[src/rtl/rx_frame_check.sv]
// rtl/rx_frame_check.sv - received-frame parity/framing checker with output FIFO and error statistics
//
// Purpose: checks each deserialised frame for parity and stop-bit errors,
// queues data plus error flags in a small FIFO, and keeps saturating
// error/overrun counters and a sticky overrun flag.
//
// Ports:
//   clk, rst_n                       clock, asynchronous active-low reset
//   in_valid, in_data                frame strobe and data bits (no backpressure)
//   in_parity, in_stop               received parity and stop bits
//   parity_mode                      0 NONE, 1 EVEN, 2 ODD, 3 MARK, 4 SPACE, 5..7 NONE
//   zero_on_error                    replace errored frame data with zeros
//   clear_stats                      clear counters and sticky overrun
//   out_ready, out_valid             FIFO head handshake
//   out_data, out_parity_err,
//   out_frame_err                    FIFO head contents
//   overrun                          sticky dropped-frame flag
//   parity_err_cnt, frame_err_cnt,
//   overrun_cnt                      saturating event counters
//   fifo_level                       current FIFO occupancy
module rx_frame_check #(
  parameter int DATA_W = 8,
  parameter int DEPTH  = 4,
  parameter int CNT_W  = 8
) (
  input  logic                     clk,
  input  logic                     rst_n,
  input  logic                     in_valid,
  input  logic [DATA_W-1:0]        in_data,
  input  logic                     in_parity,
  input  logic                     in_stop,
  input  logic [2:0]               parity_mode,
  input  logic                     zero_on_error,
  input  logic                     clear_stats,
  input  logic                     out_ready,
  output logic                     out_valid,
  output logic [DATA_W-1:0]        out_data,
  output logic                     out_parity_err,
  output logic                     out_frame_err,
  output logic                     overrun,
  output logic [CNT_W-1:0]         parity_err_cnt,
  output logic [CNT_W-1:0]         frame_err_cnt,
  output logic [CNT_W-1:0]         overrun_cnt,
  output logic [$clog2(DEPTH):0]   fifo_level
);

  localparam int AW = $clog2(DEPTH);
  localparam int LW = AW + 1;

  logic [DATA_W-1:0] mem_data [DEPTH];
  logic              mem_perr [DEPTH];
  logic              mem_ferr [DEPTH];
  logic [AW-1:0]     rd_ptr;
  logic [AW-1:0]     wr_ptr;
  logic [LW-1:0]     level;

  logic              exp_parity;
  logic              parity_on;
  logic              perr;
  logic              ferr;
  logic              full;
  logic              pop;
  logic              push;
  logic              drop;
  logic [DATA_W-1:0] store_data;

  always_comb begin
    exp_parity = 1'b0;
    parity_on  = 1'b1;
    case (parity_mode)
      3'd1:    exp_parity = ^in_data;
      3'd2:    exp_parity = ~^in_data;
      3'd3:    exp_parity = 1'b1;
      3'd4:    exp_parity = 1'b0;
      default: parity_on  = 1'b0;
    endcase
  end

  assign perr       = in_valid && parity_on && (in_parity != exp_parity);
  assign ferr       = in_valid && !in_stop;
  assign store_data = (zero_on_error && (perr || ferr)) ? '0 : in_data;

  assign full = (level == LW'(DEPTH));
  assign pop  = out_valid && out_ready;
  // A full FIFO still accepts a frame when the head leaves in the same cycle.
  assign push = in_valid && (!full || pop);
  assign drop = in_valid && full && !pop;

  assign out_valid      = (level != '0);
  assign out_data       = out_valid ? mem_data[rd_ptr] : '0;
  assign out_parity_err = out_valid && mem_perr[rd_ptr];
  assign out_frame_err  = out_valid && mem_ferr[rd_ptr];
  assign fifo_level     = level;

  function automatic logic [CNT_W-1:0] sat_inc(input logic [CNT_W-1:0] c, input logic ev);
    return (ev && (c != '1)) ? c + CNT_W'(1) : c;
  endfunction

  always_ff @(posedge clk or negedge rst_n) begin
    if (!rst_n) begin
      for (int i = 0; i < DEPTH; i++) begin
        mem_data[i] <= '0;
        mem_perr[i] <= 1'b0;
        mem_ferr[i] <= 1'b0;
      end
      rd_ptr <= '0;
      wr_ptr <= '0;
      level  <= '0;
    end else begin
      if (push) begin
        mem_data[wr_ptr] <= store_data;
        mem_perr[wr_ptr] <= perr;
        mem_ferr[wr_ptr] <= ferr;
        wr_ptr           <= wr_ptr + AW'(1);
      end
      if (pop) begin
        rd_ptr <= rd_ptr + AW'(1);
      end
      if (push && !pop) begin
        level <= level + LW'(1);
      end else if (pop && !push) begin
        level <= level - LW'(1);
      end
    end
  end

  // Statistics are independent of the FIFO; clear_stats wins over any increment.
  always_ff @(posedge clk or negedge rst_n) begin
    if (!rst_n) begin
      overrun        <= 1'b0;
      parity_err_cnt <= '0;
      frame_err_cnt  <= '0;
      overrun_cnt    <= '0;
    end else if (clear_stats) begin
      overrun        <= 1'b0;
      parity_err_cnt <= '0;
      frame_err_cnt  <= '0;
      overrun_cnt    <= '0;
    end else begin
      if (drop) begin
        overrun <= 1'b1;
      end
      parity_err_cnt <= sat_inc(parity_err_cnt, perr);
      frame_err_cnt  <= sat_inc(frame_err_cnt, ferr);
      overrun_cnt    <= sat_inc(overrun_cnt, drop);
    end
  end

endmodule

[config.mk]
export PLATFORM = asap7
export DESIGN_NAME = rx_frame_check
export DESIGN_NICKNAME = d
export VERILOG_FILES = /design/src/rtl/rx_frame_check.sv
export SDC_FILE = /design/constraint.sdc
export NUM_CORES = 1
export LEC_CHECK = 0
export BUFFER_PORTS_ARGS = -buffer_cell BUFx2_ASAP7_75t_R
export CAP_MARGIN = 5
export CORE_ASPECT_RATIO = 1.75
export CORE_UTILIZATION = 45
export CORNER = TC
export DETAILED_ROUTE_END_ITERATION = 16
export GPL_TIMING_DRIVEN = 0
export HOLD_SLACK_MARGIN = 15.0
export PLACE_DENSITY = 0.66
export SLEW_MARGIN = 30
export SYNTH_ARGS = -nofsm -noshare
export SYNTH_HDL_FRONTEND = slang
export SYNTH_SLANG_ARGS = --single-unit
[constraint.sdc]
# times in ps, capacitances in fF
create_clock -name clk -period 277 [get_ports clk]
set_clock_uncertainty 10 [all_clocks]
set_input_delay 0 -clock clk [delete_from_list [all_inputs] [get_ports clk]]
set_output_delay 0 -clock clk [all_outputs]
set_load 10 [all_outputs]
==> results.txt, run 1 <==
- Counting every instance in the synthesized netlist gives 468.
* Violated checks: setup timing
- The sequential cells in the finished layout cover a total of 27.29 µm².
- Across the run, the number of max-cap violations was 0.
- The core region is 140.4 µm².
* Half-perimeter wire length of the detailed placement result: 1060 µm
- Highest attainable clock frequency: 3409 MHz
- Effective utilization at floorplan: 45.62%
* Slew at the pin with the worst max-slew slack: 126.7 ps
- Count of final max-slew check failures: 0
- Synth async-reset ratio: 100.0%
- Placement Setup Slack: -51.13 ps
- No sink is reached through more buffers than the 2 on the longest clock path.
- Port Buffer Count: 56
- Number of ports placed on the die boundary: 58
- After global routing the overflow that remains totals 0.
* Critical path type: reg -> reg
* Post-synthesis instance area: 64.04 µm²
- Status: finished with violations
- Maximum level of the CTS H-tree: 3
- Routed wirelength normalized by instance count: 1.923 µm
- Number of sinks driven by the clock tree: 72
- Of the available clock period, the critical path in the final layout requires 105.9%.
* Final setup vio count: 17
* Total CTS buffers: 9
* Multi-input gate area in the final layout: 31.74 µm²
* ANT nets after route: 0
- In the final design database the tool counted 707 nets.
- Type of origin of the critical path: flop
- DRC violations left: 0
- Routability-driven placement finished with a final weighted congestion of 0.5593.
* Final hold slack: 16.77 ps
* Setup repair after global routing missed its margin: yes
- From bottom edge to top edge, the die measures 17.78 µm.
* Clock transition at path regs: 24 ps
- For this run, the number of Yosys warnings is 1.
- Across all register-to-register paths, the minimum setup slack is -16 ps.
* Number of global-route vias before repair: 4,955
- From synthesis to final layout, the design area changed by 33.58%.
* Violation count after the first detailed-routing iteration: 114
- Ys flop type: DFFASRHQNx1
* GRT Resource Usage Total: 9.715%
- Critical-path maximum fanout: 4
- Dividing the detail-routed via count by the number of cells gives 6.228.
- The die covers 195.9 µm².
- The repair_antennas step left the layout with diodes totalling 0.
- Row cnt: 58
- Global-route wire length before repair: 2439 µm
- The tree is rooted in a BUFx4.
* HP Class: in -> async
- Final Hold Vio Count: 0
- Final Worst Setup Slack: -16.38 ps
- The routed design could run at a clock period as short as 293.4 ps.
- Final wirelength: 1554 µm
- Vias: 5,032
- P per Cell Area: 19,450 nW/µm²
- Across the VDD grid, the largest voltage drop is 9798 µV.
- Static leakage: 66.48 nW
- CTS tree: built
- Initial DRT Pass Iterations: 4
- Clock latency on the worst-skew pair, taken at its later pin, is 65 ps.
* Type of destination of the critical path: flop
- Critical Path AT: 330 ps
* Distinct cells, synth: 36
- Horiz. Die Dim: 11.02 µm
- The post-route netlist has 43.93% of its cells at a drive strength greater than 1.
- Largest net degree at the start of global routing: 27
- A synthesized cell averages 0.1368 µm².
- Fill cell total of the finished layout: 793
- In this run, synthesis produced a sequential element count of 72.
- The share of the Yosys chip area taken by registers is 42.62%.
* Worst endpoint required time: 314 ps
- The worst pin sits at a relative slew slack of 60.40%.
-- layout by cell type, fill, tap and decap left out, types with 8 or more instances in the layout --
master | netlist | routed
BUFx6f | 1 | 22
OA22x2 | 32 | 32
AND3x1 | 16 | 13
TIEHIx1 | 1 | 72
BUFx4 | 0 | 9
BUFx3 | 1 | 32
OA211x2 | 31 | 31
INVx1 | 81 | 79
NOR2x1 | 17 | 17
DFFASRHQNx1 | 72 | 72
NAND2x1 | 72 | 72
BUFx2 | 20 | 99
AND2x2 | 11 | 11
OA21x2 | 19 | 19
XNOR2x2 | 15 | 15
OR3x1 | 13 | 13
OR4x1 | 8 | 8
AO21x1 | 17 | 17
-- layer usage --
metal / up-vias / wire length (µm) / global-route usage [%]
M1: 1924 / - / -
M2: 2774 / 505 / 19.04
M3: 291 / 880 / 22.49
M4: 43 / 118 / 2.379
M5: 0 / 48 / 3.014
M6: 0 / 0 / 0
M7: - / 0 / 0
-- sequential cells by signal (all words and copies together) (netlist names) --
signal,flops
mem_perr,4
frame_err_cnt,8
overrun,1
parity_err_cnt,8
overrun_cnt,8
mem_ferr,4
fifo_level,3
mem_data,32
rd_ptr,2
wr_ptr,2
-- worst max-delay path: stages, from the launching register on --
cell	delay [ps]
DFFASRHQNx1	67
OR4x1	44
OR4x1	45
OR2x2	33
AND4x1	19
AND3x1	20
NAND2x1	12
AND3x1	25
-- per-stage QoR --
stage                     TNS (ps)  total power (W)  util [%]  cell area, µm²  cells
final                       -189.4         0.001664     60.94           85.54    808
after global routing        -360.2         0.001714     60.94           85.54    808
after CTS                   -202.0         0.001645     60.20           84.51    801
after detailed placement     -1380         0.001312     53.96           75.74    713
after global placement       -1191         0.001300     53.49           75.09    711
after floorplan             -156.7         0.001166         -           67.62    539
-- what timing repair did --
action / 4_1_cts / 5_1_grt
gates cloned: 0 / 3
hold buffers: 49 / 1
pin swaps: 24 / 14
endpoints found under the setup margin: 70 / 57
hold endpoints to repair: 140 / 2
setup buffers: 24 / 3
gates resized for setup: 61 / 20
-- cells in the mapped netlist, types with 2 or more instances --
| library cell | number | area (µm²) |
|---|---|---|
| NOR2x1 | 17 | 1.487 |
| OA22x2 | 32 | 4.666 |
| AND3x2 | 2 | 0.2041 |
| BUFx2 | 20 | 1.458 |
| OA21x2 | 19 | 1.939 |
| OA211x2 | 31 | 3.616 |
| NAND2x1 | 72 | 6.299 |
| XNOR2x2 | 15 | 2.406 |
| OR3x1 | 13 | 1.137 |
| OR5x1 | 3 | 0.3499 |
| AND4x1 | 4 | 0.4082 |
| AND2x2 | 11 | 0.9623 |
| INVx1 | 81 | 3.543 |
| OR2x2 | 5 | 0.4374 |
| XNOR2x1 | 3 | 0.5249 |
| AO21x1 | 17 | 1.487 |
| AND3x1 | 16 | 1.400 |
| AOI21x1 | 5 | 0.5832 |
| DFFASRHQNx1 | 72 | 27.29 |
| OAI21x1 | 5 | 0.5832 |
| OR4x1 | 8 | 0.8165 |
| AND5x1 | 3 | 0.3499 |
-- kinds of logic (layout without fill, tap and decap cells) --
family	after synthesis	after routing	share of synthesized area, %
other	1	72	0.06831
buffers and inverters	104	257	8.356
AND/OR/NAND/NOR	159	159	22.81
AO/OA/AOI/OAI	113	113	21.29
XOR/XNOR	19	19	4.850
flip-flops	72	72	42.62
-- where the power goes --
part	internal (W)	switching, W	leakage [nW]
sequential	0.000403	0.0000572	12.0
clock	0.0000785	0.000115	1.75
combinational	0.000478	0.000532	52.7
-- path summary, 6_finish.rpt --
kind | start | endpoint | depth (start not counted)
min reg2reg | frame_err_cnt[6] | frame_err_cnt[6] | 1
max | parity_err_cnt[0] | parity_err_cnt[2] | 7
min | rst_n | mem_data[29] | 6
max reg2reg | parity_err_cnt[0] | parity_err_cnt[2] | 7
min in group clk | clear_stats | overrun_cnt[1] | 6
max in group asynchronous | rst_n | frame_err_cnt[5] | 8
-- layout make-up --
| cell class | instances | area share [%] |
|---|---|---|
| clock buffer | 10 | 1.278 |
| buffer | 23 | 3.255 |
| timing repair buffer | 138 | 14.11 |
| tap | 116 | 3.954 |
| multi-input combinational | 291 | 37.11 |
| inverter | 81 | 4.244 |
| sequential | 72 | 31.91 |
| clock inverter | 5 | 0.4602 |
| tie | 72 | 3.682 |
No activity file was read; power rests on OpenSTA's default activity.
==> run 2: changes to the inputs <==
Settings changed: RECOVER_POWER from default to 100.
==> run 2 against run 1 <==
Compared with the run above:
- the flow still finishes with violations (setup timing)
- sequential share of layout area up 0.37 points
- combinational power hardly changed
- maximum frequency down 0.46%
- clock-buffer cell count did not move
- register-to-register slack barely moved
- non-clock buffer count is the same
- flip-flop and latch count did not move
- wire length about the same
- largest power group unchanged
==> results.txt, run 2 (synthesis gave the netlist of run 1 again) <==
- Status: finished with violations
- The final reports fail on setup timing.
- The largest individual stage delay along the critical path comes from the cell DFFASRHQNx1.
- Remaining Overflow, GRT: 0
- Walking the worst path, the cells encountered are BUFx2 -> INVx1 -> AND5x2 -> OAI21x1 -> BUFx3 -> OR4x1 -> XNOR2x2 -> AND2x2.
* Switching share of total power: 42.47%
- In this run the tightest slew margin relative to its limit is 62.81%.
- Dividing the detail-routed wire length by the instance count gives 1.922 µm.
- In the layout the commonest cells are 122 x BUFx2, 80 x INVx1, 72 x NAND2x1, 72 x DFFASRHQNx1, 72 x TIEHIx1.
* Number of ports placed on the die boundary: 58
- On the worst path, the slowest cell contributes a delay of 57 ps.
* Final wirelength: 1553 µm
* Final period util: 106.4%
* Global-route wire length before repair: 2439 µm
- Critical Path AT: 333 ps
- CTS tree: built
- Using the TritonRoute via totals, the vias-per-cell ratio works out to 6.204.
- After the last flow step, the layout net total stands at 707.
* Part of the total power dissipated in the clock network: 11.7%
- Root Driver: BUFx4
- Clk Latency, worst-skew pair: 65 ps
- The via count of the first global-routing pass was 4,955.
- Cells with a size suffix above 1 make up 43.79% of the layout.
* Highest attainable clock frequency: 3393 MHz
* Critical-path maximum fanout: 4
* ANT nets after route: 0
- Total instance count after detailed placement: 713
- In the post-route analysis, the smallest setup slack over all paths is -17.74 ps.
- Combinational logic is responsible for 60.4% of the overall power.
* P per Cell Area: 19,530 nW/µm²
- Global Route M3 Usage: 22.49%
* Most common library cell in the layout ignoring fill and taps: BUFx2
* Layout Area Growth over Synthesis: 32.06%
* Deepest clock path buffer count: 2
- The number of hold violations in the final report came to 0.
* Highest-utilization routing layer at the global route stage: M3
- Maximum level of the CTS H-tree: 3
- Violation count after the first detailed-routing iteration: 107
* GR Layer Usage M4: 2.379%
* Row cnt: 58
* Final setup vio count: 16
- Count of non-filler cells in the finished layout: 808
* Port Buffer Count: 56
- Core Region: 140.4 µm²
- Count of inserted antenna diode cells: 0
- Entering global routing, the biggest net connects 27 pins.
- Static leakage: 63.90 nW
- Count of max-cap constraint violations: 0
* Gpl congestion: 0.5593
- Slew at the pin with the worst max-slew slack: 119.0 ps
- Count of final max-slew check failures: 0
* P_int: 0.0009501 W
- The pre-antenna-repair detailed-routing pass consisted of 4 iterations.
* Effective utilization at floorplan: 45.62%
* Critical path type: reg -> reg
- For the finished layout, the period the worst path requires is 294.7 ps.
- The final route contains 5,013 vias.
- Cell family contributing the most delay on the critical path: simple AND/OR/NAND/NOR gates
* HP Class: in -> async
- For this design, the sink count on the clock tree is 72.
- For this run, the share of the core covered by cells in the final layout is 60.24%.
- Measured along the x axis, the die boundary spans 11.02 µm.
* Register with the most flip-flops: mem_data
- The register with the most flip-flops in the layout has 32 of them.
* DRC violations left: 0
* Setup repair after global routing missed its margin: yes
- GRT Resource Usage Total: 9.715%
- The floorplan step defined a die boundary enclosing 195.9 µm².
* Half-perimeter wire length of the detailed placement result: 1060 µm
- Per report_power, the sequential group accounts for 27.9% of the total.
- Net load switching power: 0.0007014 W
- For this run, global-route usage on M2 was measured as 19.04%.
* Worst endpoint required time: 315 ps
* Type of origin of the critical path: flop
- Type of destination of the critical path: flop
- IR analysis of the VDD net gives a maximum drop of 9740 µV.
- Total CTS buffers: 9
* Height of the die: 17.78 µm
* Buffers and inverters on the worst path: 3
* Clock transition at path regs: 24 ps
## run 2: path summary, 6_finish.rpt
check                                       from          endpoint  slack (ps)  cells past startpoint
worst min-delay path                       rst_n      mem_data[29]          16                      6
min in group clk                     clear_stats    overrun_cnt[1]          18                      6
worst max register to register     fifo_level[2]    overrun_cnt[5]         -18                      8
max in group asynchronous                  rst_n  frame_err_cnt[5]          43                      8
worst max-delay path               fifo_level[2]    overrun_cnt[5]         -18                      8
worst min register to register  frame_err_cnt[6]  frame_err_cnt[6]          54                      1
## run 2: area by class of cell
class                      instances  area [µm²]
inverter                          81       3.572
sequential                        72       27.29
tie                               72       3.149
multi-input combinational        291       31.74
clock inverter                     5      0.3937
timing repair buffer             138       11.31
fill                             806       55.81
buffer                            23       2.624
clock buffer                      10       1.094
tap                              116       3.383
## run 2: what timing repair did
item | in CTS | in global routing
setup endpoints to repair | 70 | 57
hold buffers | 49 | 1
resized for setup | 61 | 20
endpoints found under the hold margin | 140 | 2
pin swaps | 24 | 14
cloned | 0 | 3
setup buffers | 24 | 3
## run 2: metal layers
metal	routed length (µm)	vias to the layer above	part of all wire, %
M7	0	-	0
M6	0	0	0
M5	47	0	3.0
M4	113	42	7.3
M3	887	274	57
M2	504	2773	32
M1	-	1924	-
## run 2: worst reg2reg max path, stage delays in order, from the launching register on
cell and delay [ps]:
DFFASRHQNx1 57, BUFx2 26, INVx1 19, AND5x2 40, OAI21x1 16, BUFx3 22, OR4x1 39, XNOR2x2 30
AND2x2 19
## run 2: power groups by stage
stage               Sequential (W)  Clock, W  Combinational (W)
finish                    0.000460  0.000194           0.000998
CTS                       0.000461  0.000196           0.000989
global route              0.000466  0.000204            0.00103
global placement          0.000471         0           0.000829
detailed placement        0.000473         0           0.000839
floorplan                 0.000465         0           0.000700
## run 2: per-stage QoR
step	instance area [µm²]	setup WS, ps	hold slack, ps	setup TNS (ps)	total power [W]
final	84.56	-17.74	15.85	-189.2	0.001652
after CTS	84.51	-18.52	15.34	-202.0	0.001645
after global placement	75.09	-49.62	20.80	-1191	0.001300
after floorplan	67.62	-35.42	-31.16	-156.7	0.001166
after detailed placement	75.74	-51.13	2.122	-1380	0.001312
after global routing	84.56	-27.28	15.87	-405.0	0.001702
